==> config.mk <==
export PLATFORM = ihp-sg13g2
export DESIGN_NAME = dlfloat_result_serializer
export DESIGN_NICKNAME = d
export VERILOG_FILES = /design/src/rtl/dlfloat_result_serializer.sv
export SDC_FILE = /design/constraint.sdc
export NUM_CORES = 1
export LEC_CHECK = 0
export CORE_MARGIN = 17
export CORE_UTILIZATION = 45
export DETAILED_ROUTE_END_ITERATION = 6
export DONT_BUFFER_PORTS = 1
export HOLD_SLACK_MARGIN = 0.06
export PLACE_DENSITY = 0.62
export SKIP_LAST_GASP = 1
export SLEW_MARGIN = 15
export SYNTH_ARGS = -nofsm -noshare
export SYNTH_HDL_FRONTEND = slang
export SYNTH_SLANG_ARGS = --single-unit
==> constraint.sdc <==
create_clock -name clk -period 1.6 [get_ports clk]
set_clock_uncertainty 0.05 [all_clocks]
set_input_delay 0.32 -clock clk [delete_from_list [all_inputs] [get_ports clk]]
set_output_delay 0.32 -clock clk [all_outputs]
set_load 0.02 [all_outputs]
==> src/rtl/dlfloat_result_serializer.sv <==
// Buffers 16-bit DLFloat16 MAC results in a small FIFO and streams each one as a
// byte frame (low, high[, checksum]). Define SER_CHECKSUM_EN to append a XOR checksum byte.
module dlfloat_result_serializer #(
    parameter int FIFO_DEPTH = 4,
    parameter int FIFO_AW    = 2
) (
    input  logic               clk,
    input  logic               rst,
    input  logic [15:0]        res_in,
    input  logic               res_valid,
    output logic [7:0]         out_byte,
    output logic               out_valid,
    input  logic               out_ready,
    output logic [FIFO_AW:0]   fifo_count,
    output logic               ovf_sticky,
    input  logic               clr_ovf,
    output logic [1:0]         dbg_state
);

    localparam logic [1:0] S_IDLE = 2'd0;
    localparam logic [1:0] S_LO   = 2'd1;
    localparam logic [1:0] S_HI   = 2'd2;
`ifdef SER_CHECKSUM_EN
    localparam logic [1:0] S_CHK  = 2'd3;
`endif

    logic [15:0]        r_mem [FIFO_DEPTH];
    logic [FIFO_AW-1:0] r_wr_ptr;
    logic [FIFO_AW-1:0] r_rd_ptr;
    logic [FIFO_AW:0]   r_count;
    logic               r_ovf;
    logic [1:0]         r_state;
    logic [15:0]        r_hold;
    logic [7:0]         r_out_byte;
    logic               r_out_valid;

    logic               w_hs;
    logic               w_full;
    logic               w_not_empty;
    logic               w_push;
    logic               w_drop;
    logic               w_frame_end;
    logic               w_pop;
    logic [15:0]        w_pop_data;

    // A byte transfers on a rising edge where out_valid and out_ready are both high;
    // out_valid is a register and never looks at out_ready combinationally.
    assign w_hs        = r_out_valid & out_ready;
    assign w_full      = (r_count == (FIFO_AW+1)'(FIFO_DEPTH));
    assign w_not_empty = (r_count != '0);
    assign w_push      = res_valid & ~w_full;
    assign w_drop      = res_valid & w_full;
`ifdef SER_CHECKSUM_EN
    assign w_frame_end = w_hs & (r_state == S_CHK);
`else
    assign w_frame_end = w_hs & (r_state == S_HI);
`endif
    assign w_pop       = w_not_empty & ((r_state == S_IDLE) | w_frame_end);
    assign w_pop_data  = r_mem[r_rd_ptr];

    always_ff @(posedge clk) begin
        if (w_push) begin
            r_mem[r_wr_ptr] <= res_in;
        end
    end

    always_ff @(posedge clk or posedge rst) begin
        if (rst) begin
            r_wr_ptr <= '0;
            r_rd_ptr <= '0;
            r_count  <= '0;
            r_ovf    <= 1'b0;
        end else begin
            if (w_push) begin
                r_wr_ptr <= r_wr_ptr + FIFO_AW'(1);
            end
            if (w_pop) begin
                r_rd_ptr <= r_rd_ptr + FIFO_AW'(1);
            end
            case ({w_push, w_pop})
                2'b10:   r_count <= r_count + (FIFO_AW+1)'(1);
                2'b01:   r_count <= r_count - (FIFO_AW+1)'(1);
                default: r_count <= r_count;
            endcase
            // A drop in the same cycle as a clear keeps the flag set.
            if (w_drop) begin
                r_ovf <= 1'b1;
            end else if (clr_ovf) begin
                r_ovf <= 1'b0;
            end
        end
    end

    always_ff @(posedge clk or posedge rst) begin
        if (rst) begin
            r_state     <= S_IDLE;
            r_hold      <= 16'h0000;
            r_out_byte  <= 8'h00;
            r_out_valid <= 1'b0;
        end else begin
            case (r_state)
                S_IDLE: begin
                    if (w_pop) begin
                        r_hold      <= w_pop_data;
                        r_out_byte  <= w_pop_data[7:0];
                        r_out_valid <= 1'b1;
                        r_state     <= S_LO;
                    end
                end
                S_LO: begin
                    if (w_hs) begin
                        r_out_byte <= r_hold[15:8];
                        r_state    <= S_HI;
                    end
                end
`ifdef SER_CHECKSUM_EN
                S_HI: begin
                    if (w_hs) begin
                        r_out_byte <= r_hold[7:0] ^ r_hold[15:8];
                        r_state    <= S_CHK;
                    end
                end
                S_CHK: begin
`else
                S_HI: begin
`endif
                    // End of frame: chain straight into the next result if one is waiting.
                    if (w_hs) begin
                        if (w_pop) begin
                            r_hold     <= w_pop_data;
                            r_out_byte <= w_pop_data[7:0];
                            r_state    <= S_LO;
                        end else begin
                            r_out_valid <= 1'b0;
                            r_state     <= S_IDLE;
                        end
                    end
                end
                default: begin
                    r_out_valid <= 1'b0;
                    r_state     <= S_IDLE;
                end
            endcase
        end
    end

    assign out_byte   = r_out_byte;
    assign out_valid  = r_out_valid;
    assign fifo_count = r_count;
    assign ovf_sticky = r_ovf;
    assign dbg_state  = r_state;

endmodule

# Word level (Yosys, flattened, before mapping)
# Memory sizes are Yosys's and may differ from the RTL's.
# Cells that the tools add are included.
totals:
  output_inout_bits: 15
  memories: 1
  ramBits: 64
  reg_bits: 35
  input_bits: 21
op_classes:
  reduce_logical: 10
  bitwise: 8
  mux: 21
  n_addsub: 4
  n_eq_ne: 9
mem_list:
  columns: ["memory", "words", "width", "rd", "rd_ports_with_merged_regs", "write_ports", "line_no", "rtl"]
  rows:
  - ["r_mem", 4, 16, 1, 0, 1, "27", "logic [15:0] r_mem [FIFO_DEPTH];"]
ops:
  columns: ["op", "n"]
  rows:
  - ["$mux 16", 2]
  - ["$pmux 16 s2", 1]
  - ["$mux 8", 3]
  - ["$pmux 8 s3", 1]
  - ["$mux 1", 8]
  - ["$ne 2x2->1 const B", 4]
  - ["$mux 2", 3]
  - ["$pmux 2 s3", 1]
  - ["$pmux 3 s2", 1]
  - ["$reduce_and 3->1", 2]
  - ["$reduce_bool 2->1", 3]
  - ["$reduce_bool 3->1", 2]
  - ["$and 1x1->1", 5]
  - ["$add 2x1->2 const B", 2]
  - ["$eq 2x1->1 const B", 2]
  - ["$eq 2x2->1 const B", 2]
  - ["$reduce_and 4->1", 1]
  - ["$add 3x1->3 const B", 1]
  - ["$eq 3x3->1 const B", 1]
  - ["$pmux 1 s3", 1]
  - ["$sub 3x1->3 const B", 1]
  - ["$logic_not 2->1", 1]
  - ["$not 1->1", 2]
  - ["$reduce_and 2->1", 1]
  - ["$or 1x1->1", 1]

# Logic depth before layout (Yosys ltp)
# Gate-level depths: netlist of the first run.
logic_depth:
  ltp_word: 7
  ltp_mapped: 7
  mapped_depth_nobuf: 5

# Worst setup path before layout of the first run
# OpenSTA, ideal clock, no wires.
synth_timing:
  path_type: "reg-to-reg"
  from: "register r_count[0] (netlist: fifo_count[0])"
  to: "memory r_mem[0][10]"
  path_stages_with_launch: 7
  path_buffers: 1
  synth_period_minus_slack_ns: 1.200
  path_slack_ns: 0.400
  required_time_ns: 1.428
  arrival_ns: 1.028
  cell_sequence: "dfrbpq_1 nor2_2 nand2_2 nand2_2 nor3_2 buf_8 mux2_1"
synth_between:
  elab_chain_cells: 5
synth_lines:
  columns: ["item", "line_no", "rtl"]
  rows:
  - ["start, declared", "30", "logic [FIFO_AW:0] r_count;"]
  - ["start signal, assigned", "81", "2'b10: r_count <= r_count + (FIFO_AW+1)'(1);"]
  - ["start signal, assigned", "82", "2'b01: r_count <= r_count - (FIFO_AW+1)'(1);"]
  - ["start signal, assigned", "83", "default: r_count <= r_count;"]
  - ["$eq 3x3->1", "49", "assign w_full = (r_count == (FIFO_AW+1)'(FIFO_DEPTH));"]
  - ["$not 1->1", "51", "assign w_push = res_valid & ~w_full;"]
  - ["$and 1x1->1", "51", null]
  - ["$mux 1", "62", "if (w_push) begin"]
  - ["$mux 1 (implied by the code)", "63", "r_mem[r_wr_ptr] <= res_in;"]
  - ["end, declared", "27", null]
# No other way between the ends.

# Worst setup path after layout of the first run
layout_timing:
  from: "register r_count[1] (netlist: fifo_count[1])"
  to: "register r_hold[15]"
layout_between:
  elab_chain_cells: 5
layout_lines:
  columns: ["item", "line_no", "rtl"]
  rows:
  - ["$reduce_bool 3->1 *", "50", "assign w_not_empty = (r_count != '0);"]
  - ["$and 1x1->1 *", "58", "assign w_pop = w_not_empty & ((r_state == S_IDLE) | w_frame_end);"]
  - ["$mux 16 *", null, null]
  - ["$mux 16", null, null]
  - ["$pmux 16 s2 *", null, null]
  - ["end signal, assigned", "104", "r_hold <= w_pop_data;"]
  - ["end signal, assigned", "130", "r_hold <= w_pop_data;"]
  - ["end, declared", "33", "logic [15:0] r_hold;"]
# Mark *: on every way between the ends. The rest lies on a longest branch, timed or not. The select of a mux whose other input is x is not followed.
# A chain may end at the register's enable or synchronous reset.

==> results.toml, run 1 <==
[outcome]
status = "finished with violations"
violations = "fanout limit"

[finish]
area_growth_pct = 19.0
n_antenna_cell = 0
nets = 450
regArea_mm2 = 0.00446
multi_input_area_mm2 = 0.00283
fillers = 815
drive_above_1_share = 0.0856

[die]
rows = 33
initial_core_util = 0.469
die_y_um = 163
dieArea_mm2 = 0.0267
core_mm2 = 0.0160
tapCellCount = 0
die_x_um = 163
num_io_pins = 36

[global_routing]
overflow = 0
antenna_found_initial = 0
track_usage = 0.0647
grt_first_pass_wirelength_um = 19000
grt_start_max_net_pins = 17
grt_pass1_vias = 2736

[placement]
place_congestion = 0.455
detailedPlace.worstSlack_ns = 0.207
post-dp-hpwl_um = 8800
portBuffers = 0

[timing]
slew_headroom = 0.830
drv_fanout = 1
fin_ws_ns = 0.173
hold_slack_ns = 0.111
setup_violations = 0
max_freq_ghz = 0.701
fin_crit_ns = 1.43
slew_violations = 0
rsz0062_at_grt = "no"
tightest_slew_ns = 0.426
timing.final.crit_share = 0.892
finalHoldViolations = 0
setup_tns_ns = 0

[route]
dr.pass1.iters = 5
wl_per_cell_um = 28.2
postRouteAntennaNets = 0
drt_wl_total_um = 12200
drtIter0Drc = 71
viasPerCell = 5.90
drc = 0
via_count = 2547

[power_and_ir_drop]
power.switching_w = 0.00211
seqPwrFrac = 0.570
clockPowerShare = 0.146
total_power_w = 0.00912
ir_drop_v = 0.00600
swShare = 0.232
internal_power_w = 0.00701
power.density_mw_per_mm2 = 1020
leakagePower_nw = 508
p_comb_frac = 0.284

[critical_path]
reg2reg_to = "r_hold[15]"
worst-setup-path-type = "reg2reg"
cpMostUsedCell = "buf_1"
cp-start-kind = "register"
r2r_slack_ns = 0.17
cp_slowest_stage_delay_ns = 0.24
cp.arrival_ns = 1.59
crit_path_end_kind = "register"
crit_chain = "buf_1, nor3_1, nor2_1, nand2_1, buf_1, mux2_1"
r2r-start = "fifo_count[1]"
r2r_cells = 6
crit_slowest_cell = "nor3_1"
worstPathMaxFanout = 8
worstPathRequired_ns = 1.77

[clock_network]
cts_made_buffers = 17
cts-root-buf = "buf_4"
clock_path_buffers = 2
clk_pin_slew_worst_paths_ns = 0.04
htreeDepth = 4
cts-resized-gates = 0
clk_latency_ns = 0.34
cts_sinks = 91
tritoncts = "built"

[synth]
ys_seq_area_frac = 0.592
netlist_top_cells_area = "dfrbpq_1 (59%), mux2_1 (22%), mux4_1 (4.0%)"
synth_top_cell_by_area = "dfrbpq_1"
ys_ff_latch = 91
syn_inst = 304
synth_common_cells = "dfrbpq_1 (91), mux2_1 (90), nor2_1 (29), buf_2 (10), nor3_1 (10)"
ys.warnings.count = 1
synth_area_mm2 = 0.00753
ys_types = 27
synth.most_common_cell = "dfrbpq_1"
avgSynthCellArea_um2 = 24.8
synth_top_flop_cell = "dfrbpq_1"
yosys.area.top_type_share = 0.592

[hold_path]
hold_start = "out_ready"
hp-class = "in2reg"
hold-path-cell-count = 3
hold_end = "out_valid"

[flow_run]
maxCapViolCount = 0
==> metal layers <==
metal   part of all wire  wire length [um]  vias to the layer above  GRT usage
Metal3              0.44              5370                       35      0.102
Metal1                 -                 -                     1344          -
Metal2              0.54              6640                     1168      0.164
Metal4             0.015               189                        0          0
Metal5                 0                 0                        -          0
==> layout by cell type, fill, tap and decap left out, types with 2 or more instances in the layout <==
master	n
dfrbpq_1	91
mux2_1	90
tiehi	64
dlygate4sd3_1	33
nor2_1	29
buf_8	17
buf_1	16
inv_1	12
nor3_1	10
nand2_1	9
nand3_1	8
mux4_1	8
buf_2	8
nand2b_1	7
mux2_2	6
o21ai_1	3
a21oi_1	3
nand4_1	3
xnor2_1	3
a221oi_1	2
nand2_2	2
==> timing repair <==
action                                 in CTS  in global routing
endpoints found under the hold margin      36                 30
hold buffers                               18                 15
setup buffers                               0                  0
==> worst max path at each step <==
stage               slack [ns]            to          start  cells past startpoint
global placement          0.24   r_rd_ptr[1]  fifo_count[1]                      7
CTS                       0.18    r_hold[11]  fifo_count[1]                      6
finish                    0.17    r_hold[15]  fifo_count[1]                      6
global route              0.06   r_rd_ptr[1]  fifo_count[1]                      7
floorplan                 0.40  r_mem[0][10]  fifo_count[0]                      6
detailed placement        0.21   r_rd_ptr[1]  fifo_count[1]                      7
==> layout make-up <==
class,instances,area share
tie cells,64,0.0518
multi-input cells,190,0.316
inverters,7,0.00425
clock buffers,17,0.0437
clock inverters,5,0.00304
repair buffers,58,0.0838
flip-flops and latches,91,0.498
==> metrics by stage <==
step,cell area (um^2),utilization,std cells
final,8960,0.558,432
after global routing,8960,0.558,432
after CTS,8710,0.543,417
after detailed placement,8000,0.499,377
after global placement,8000,0.499,377
after floorplan,7990,-,367
==> sequential cells by signal, summed over array words and instances (netlist names) <==
register	count
r_wr_ptr	2
fifo_count	3
r_rd_ptr	2
ovf_sticky	1
dbg_state	2
r_mem	64
r_hold	8
out_valid	1
out_byte	8
==> worst max-delay path, delay by kind of cell (launching register included) <==
family | cells | cell delay (ns)
muxes | 1 | 0.20
buffers and inverters | 2 | 0.40
and+or+nand+nor | 3 | 0.47
DFF | 1 | 0.18
==> power groups by stage <==
stage | combinational, W | clock [W] | sequential [W]
after detailed placement | 0.00255 | 0 | 0.00525
after floorplan | 0.00213 | 0 | 0.00508
after global routing | 0.00284 | 0.00145 | 0.00531
after CTS | 0.00259 | 0.00136 | 0.00522
after global placement | 0.00250 | 0 | 0.00523
final | 0.00259 | 0.00133 | 0.00520
==> logic make-up after synthesis <==
| family | Yosys count | share of synthesized area |
|---|---|---|
| AOI/OAI and AO/OA | 9 | 0.0130 |
| muxes | 104 | 0.273 |
| xor gates and xnor gates | 4 | 0.00771 |
| and+or+nand+nor | 73 | 0.0817 |
| other | 1 | 0.000964 |
| buffers and inverters | 22 | 0.0316 |
| DFF | 91 | 0.592 |
Power figures use the tool's default switching activity.
==> run 2, diff against run 1 <==
--- a/config.mk
+++ b/config.mk
@@ -8,8 +8,8 @@
 export CORE_MARGIN = 17
 export CORE_UTILIZATION = 45
+export CTS_BUF_LIST = sg13g2_buf_2
 export DETAILED_ROUTE_END_ITERATION = 6
 export DONT_BUFFER_PORTS = 1
 export HOLD_SLACK_MARGIN = 0.06
-export PLACE_DENSITY = 0.62
 export SKIP_LAST_GASP = 1
 export SLEW_MARGIN = 15
--- a/constraint.sdc
+++ b/constraint.sdc
@@ -3,3 +3,3 @@
 set_input_delay 0.32 -clock clk [delete_from_list [all_inputs] [get_ports clk]]
 set_output_delay 0.32 -clock clk [all_outputs]
-set_load 0.02 [all_outputs]
+set_load 0.05 [all_outputs]
==> run 2 against run 1 <==
Net effect:
- the flow still finishes with violations (fanout limit)
- cell count decreased by 3.2%
- flip-flop and latch count unchanged
- first-iteration DRC count is 5.6% higher
- global-route usage decreased by 0.48 points
- hold slack improved by 0.0030 ns
- sequential share of layout area rose by 2.6 points
- maximum frequency decreased by 1.0%
- design area down 5.0%
- critical endpoint is now r_mem[3][6]
- highest routed layer unchanged
==> results.toml, run 2 (same netlist as run 1, synthesis figures left out) <==
[critical_path]
r2r_slack_ns = 0.16
worstPathRequired_ns = 1.76
worstPathMaxFanout = 8
cp-start-kind = "register"
r2r_cells = 5
worst-setup-path-type = "reg2reg"
cp.arrival_ns = 1.60
crit_path_end_kind = "register"

[finish]
top_register = "r_mem"
largest_reg_flops = 64
mostFrequentLayoutCells = "dfrbpq_1 (91), mux2_1 (90), tiehi (64), nor2_1 (29), buf_2 (22)"
n_antenna_cell = 0
area_growth_pct = 13.0
stdcell_count = 418
drive_above_1_share = 0.0861
fillers = 826
mostFrequentLayoutCell = "dfrbpq_1"
nets = 436

[clock_network]
htreeDepth = 4
cts_made_buffers = 17
cts-root-buf = "buf_2"
cts_sinks = 91
cts_setup_buffers = 0
clk_pin_slew_worst_paths_ns = 0.07
clock_path_buffers = 2
clk_latency_ns = 0.33
tritoncts = "built"

[route]
viasPerCell = 5.68
drc = 0
wl_per_cell_um = 26.7
via_count = 2374
drtIter0Drc = 75
drt_wl_total_um = 11200
dr.pass1.iters = 4
postRouteAntennaNets = 0

[outcome]
status = "finished with violations"
violations = "fanout limit"

[timing]
setup_violations = 0
rsz0062_at_grt = "no"
timing.final.crit_share = 0.901
tightest_slew_ns = 0.621
max_freq_ghz = 0.693
fin_crit_ns = 1.44
finalHoldViolations = 0
setup_tns_ns = 0
slew_headroom = 0.752
drv_fanout = 1
slew_violations = 0

[global_routing]
busiest_layer = "Metal2"
antenna_found_initial = 0
track_usage = 0.0600
overflow = 0
grt_start_max_net_pins = 17
metal2_usage = 0.145
grt_pass1_vias = 2661
grt_first_pass_wirelength_um = 17500
metal3_usage = 0.0990
use_metal4 = 0.000342

[die]
tapCellCount = 0
num_io_pins = 36
initial_core_util = 0.469
rows = 33
dieArea_mm2 = 0.0267
core_mm2 = 0.0160
die_y_um = 163
die_x_um = 163

[placement]
place_congestion = 0.452
portBuffers = 0
dpl.cell_count = 376
post-dp-hpwl_um = 8350

[power_and_ir_drop]
seqPwrFrac = 0.617
swShare = 0.249
power.density_mw_per_mm2 = 1000
ir_drop_v = 0.00875
clockPowerShare = 0.079
internal_power_w = 0.00642
power.switching_w = 0.00212
leakagePower_nw = 526
p_comb_frac = 0.303

[hold_path]
hold-path-cell-count = 3
hp-class = "in2reg"

[flow_run]
maxCapViolCount = 0
[run 2: routing by layer]
layer	wire [um]	vias to the layer above
Metal5	0	-
Metal4	84	0
Metal3	5060	26
Metal2	6010	1036
Metal1	-	1312
[run 2: per-stage QoR]
| stage | cell area [um^2] | power, W | setup slack, ns | hold slack, ns | utilization |
|---|---|---|---|---|---|
| 6_report | 8510 | 0.00855 | 0.158 | 0.114 | 0.530 |
| 5_1_grt | 8510 | 0.00902 | 0.0146 | 0.0788 | 0.530 |
| 4_1_cts | 8510 | 0.00865 | 0.0414 | 0.0857 | 0.530 |
| 3_5_place_dp | 8000 | 0.00795 | 0.0758 | 0.259 | 0.499 |
| 3_3_place_gp | 8000 | 0.00790 | 0.0822 | 0.258 | 0.499 |
| 2_1_floorplan | 7990 | 0.00739 | 0.286 | 0.249 | - |
[run 2: layout make-up]
cell class | count | area, um^2 | share of cell area
sequential | 91 | 4460 | 0.524
multi-input combinational | 190 | 2830 | 0.332
timing repair buffer | 44 | 541 | 0.0635
tie | 64 | 464 | 0.0546
clock buffer | 17 | 154 | 0.0181
inverter | 7 | 38.1 | 0.00448
clock inverter | 5 | 27.2 | 0.00320
[run 2: power groups by stage]
stage                     registers [W]  logic, W  clock network (W)
after floorplan                 0.00526   0.00213                  0
after global placement          0.00534   0.00256                  0
after detailed placement        0.00536   0.00258                  0
after CTS                       0.00530   0.00264           0.000710
after global routing            0.00538   0.00285           0.000791
final                           0.00528   0.00259           0.000679
[run 2: worst paths after layout]
check,start,endpoint
worst min-delay path,out_ready,out_valid
min in group asynchronous,rst,r_wr_ptr[1]
worst max register to register,fifo_count[0],r_mem[3][6]
worst max-delay path,fifo_count[0],r_mem[3][6]
max in group asynchronous,rst,dbg_state[1]
worst min register to register,r_mem[3][7],r_mem[3][7]
[run 2: critical path: stages, from the launching register on]
cell and delay, ns:
dfrbpq_1 0.21, nor2_2 0.06, nand2_2 0.07, nand4_1 0.53, buf_4 0.26, mux2_1 0.15
[run 2: repair_timing]
action | in CTS | in global routing
endpoints found under the hold margin | 66 | 0
setup endpoints to repair | 0 | 7
hold buffers | 20 | 0
resized for setup | 0 | 1
==> run 3, diff against run 2 <==
SETUP_SLACK_MARGIN = 0.2   (was unset)
==> run 3 against run 2 <==
Net effect:
- the run still ends with fanout limit unresolved
- non-clock buffer count increased by 5
- design area is 0.90% higher
- critical path depth did not move
- hold slack better by 0.010 ns
- cell count up 1.2%
- combinational power is 3% higher
- largest power group unchanged
==> results.toml, run 3 (same netlist as run 1, synthesis figures left out) <==
[outcome]
status = "finished with violations"
violations = "fanout limit"

[clock_network]
clk_latency_ns = 0.32
clk_pin_slew_worst_paths_ns = 0.07
cts_sinks = 91
tritoncts = "built"
clock_path_buffers = 2
cts_made_buffers = 17
cts-root-buf = "buf_2"
htreeDepth = 4

[timing]
setup_tns_ns = 0
slew_violations = 0
rsz0062_at_grt = "yes"
fin_crit_ns = 1.30
timing.final.crit_share = 0.814
finalHoldViolations = 0
tightest_slew_ns = 0.340
slew_headroom = 0.864
setup_violations = 0
max_freq_ghz = 0.768
drv_fanout = 1

[critical_path]
cp_slowest_stage_delay_ns = 0.39
crit_slowest_cell = "dlygate4sd3_1"
worstPathRequired_ns = 1.76
critPathBufInv = 2
cp-start-kind = "input pin"
critPathLaunch = "res_valid"
r2r-start = "fifo_count[2]"
worstPathMaxFanout = 8
critical-path-top-delay-family = "buffers and inverters"
cp.arrival_ns = 1.46
worst-setup-path-type = "in2reg"
crit_path_end_kind = "register"
crit_chain = "dlygate4sd3_1, nand2_2, nor3_2, buf_4, mux2_2"

[die]
die_y_um = 163
num_io_pins = 36
core_mm2 = 0.0160
dieArea_mm2 = 0.0267
die_x_um = 163
tapCellCount = 0
initial_core_util = 0.469
rows = 33

[placement]
post-dp-hpwl_um = 8350
dpl.cell_count = 376
place_congestion = 0.452
detailed_place.area_mm2 = 0.00800
portBuffers = 0

[global_routing]
grt_first_pass_wirelength_um = 17600
antenna_found_initial = 0
grt_pass1_vias = 2670
grt_start_max_net_pins = 17
track_usage = 0.0603
overflow = 0

[finish]
largest_reg_flops = 64
n_antenna_cell = 0
fillers = 820
stdcell_count = 423
multi_input_area_mm2 = 0.00283
mostFrequentLayoutCells = "mux2_1 (90), dfrbpq_1 (90), tiehi (64), nor2_1 (29), buf_2 (24)"
fin_area_mm2 = 0.00859
regArea_mm2 = 0.00446
nets = 441
top_register = "r_mem"
area_growth_pct = 14.0
drive_above_1_share = 0.102

[power_and_ir_drop]
ir_drop_v = 0.00795
power.density_mw_per_mm2 = 1000
leakagePower_nw = 523

[route]
drc = 0
wl_per_cell_um = 26.6
drt_wl_total_um = 11200
drtIter0Drc = 76
postRouteAntennaNets = 0
dr.pass1.iters = 4
viasPerCell = 5.64
via_count = 2385

[flow_run]
maxCapViolCount = 0

[hold_path]
hold_start = "out_ready"
hp-class = "in2reg"
-- run 3: cell types whose count changed in the layout (fill, tap and decap cells not counted) --
cell      delta
buf_2        +2
buf_4        +2
buf_8        +1
dfrbpq_1     -1
dfrbpq_2     +1
nand2_1      -1
nand2_2      +1
-- run 3: worst register-to-register path, stage by stage (launching register included) --
cell	delay (ns)
dfrbpq_1	0.23
buf_1	0.31
nand3_1	0.15
o21ai_1	0.06
dlygate4sd3_1	0.38
-- run 3: layout make-up --
class                   count  share of cell area
repair buffers             49              0.0712
clock buffers              17              0.0180
multi-input cells         190               0.330
tie cells                  64              0.0541
flip-flops and latches     91               0.519
inverters                   7             0.00444
clock inverters             5             0.00317
-- run 3: final timing paths --
path | endpoint | cells after the start | slack [ns]
worst min register to register | r_mem[2][9] | 1 | 0.27
worst max-delay path | r_mem[0][1] | 5 | 0.30
max in group asynchronous | dbg_state[1] | 2 | 1.03
worst min-delay path | out_valid | 3 | 0.12
min in group asynchronous | r_wr_ptr[1] | 1 | 0.17
worst max register to register | ovf_sticky | 4 | 0.31
-- run 3: where the power goes --
group	switching [W]	internal, W
Sequential	0.000635	0.00464
Combinational	0.00105	0.00162
Clock	0.000460	0.000217
Total	0.00214	0.00648
-- run 3: stage by stage --
stage,worst slack (ns),util,total power [W],hold WS [ns]
after floorplan,0.286,-,0.00739,0.249
after detailed placement,0.0758,0.499,0.00795,0.259
after CTS,0.248,0.533,0.00868,0.0857
after global placement,0.0822,0.499,0.00790,0.258
final,0.297,0.535,0.00862,0.125
after global routing,0.197,0.535,0.00910,0.0785
-- run 3: per-layer routing --
metal   GRT usage  wire length (um)  vias up
Metal2      0.146              6090     1039
Metal1          -                 -     1322
Metal3     0.0999              5090       24
Metal5          0                 0        -
Metal4   0.000342                71        0
-- run 3: timing repair --
| item | CTS | global route |
|---|---|---|
| gates resized for setup | 2 | 2 |
| hold buffers | 20 | 0 |
| pin swaps | 2 | 1 |
| setup buffers | 4 | 1 |
| setup endpoints to repair | 35 | 14 |
| hold endpoints to repair | 66 | 0 |
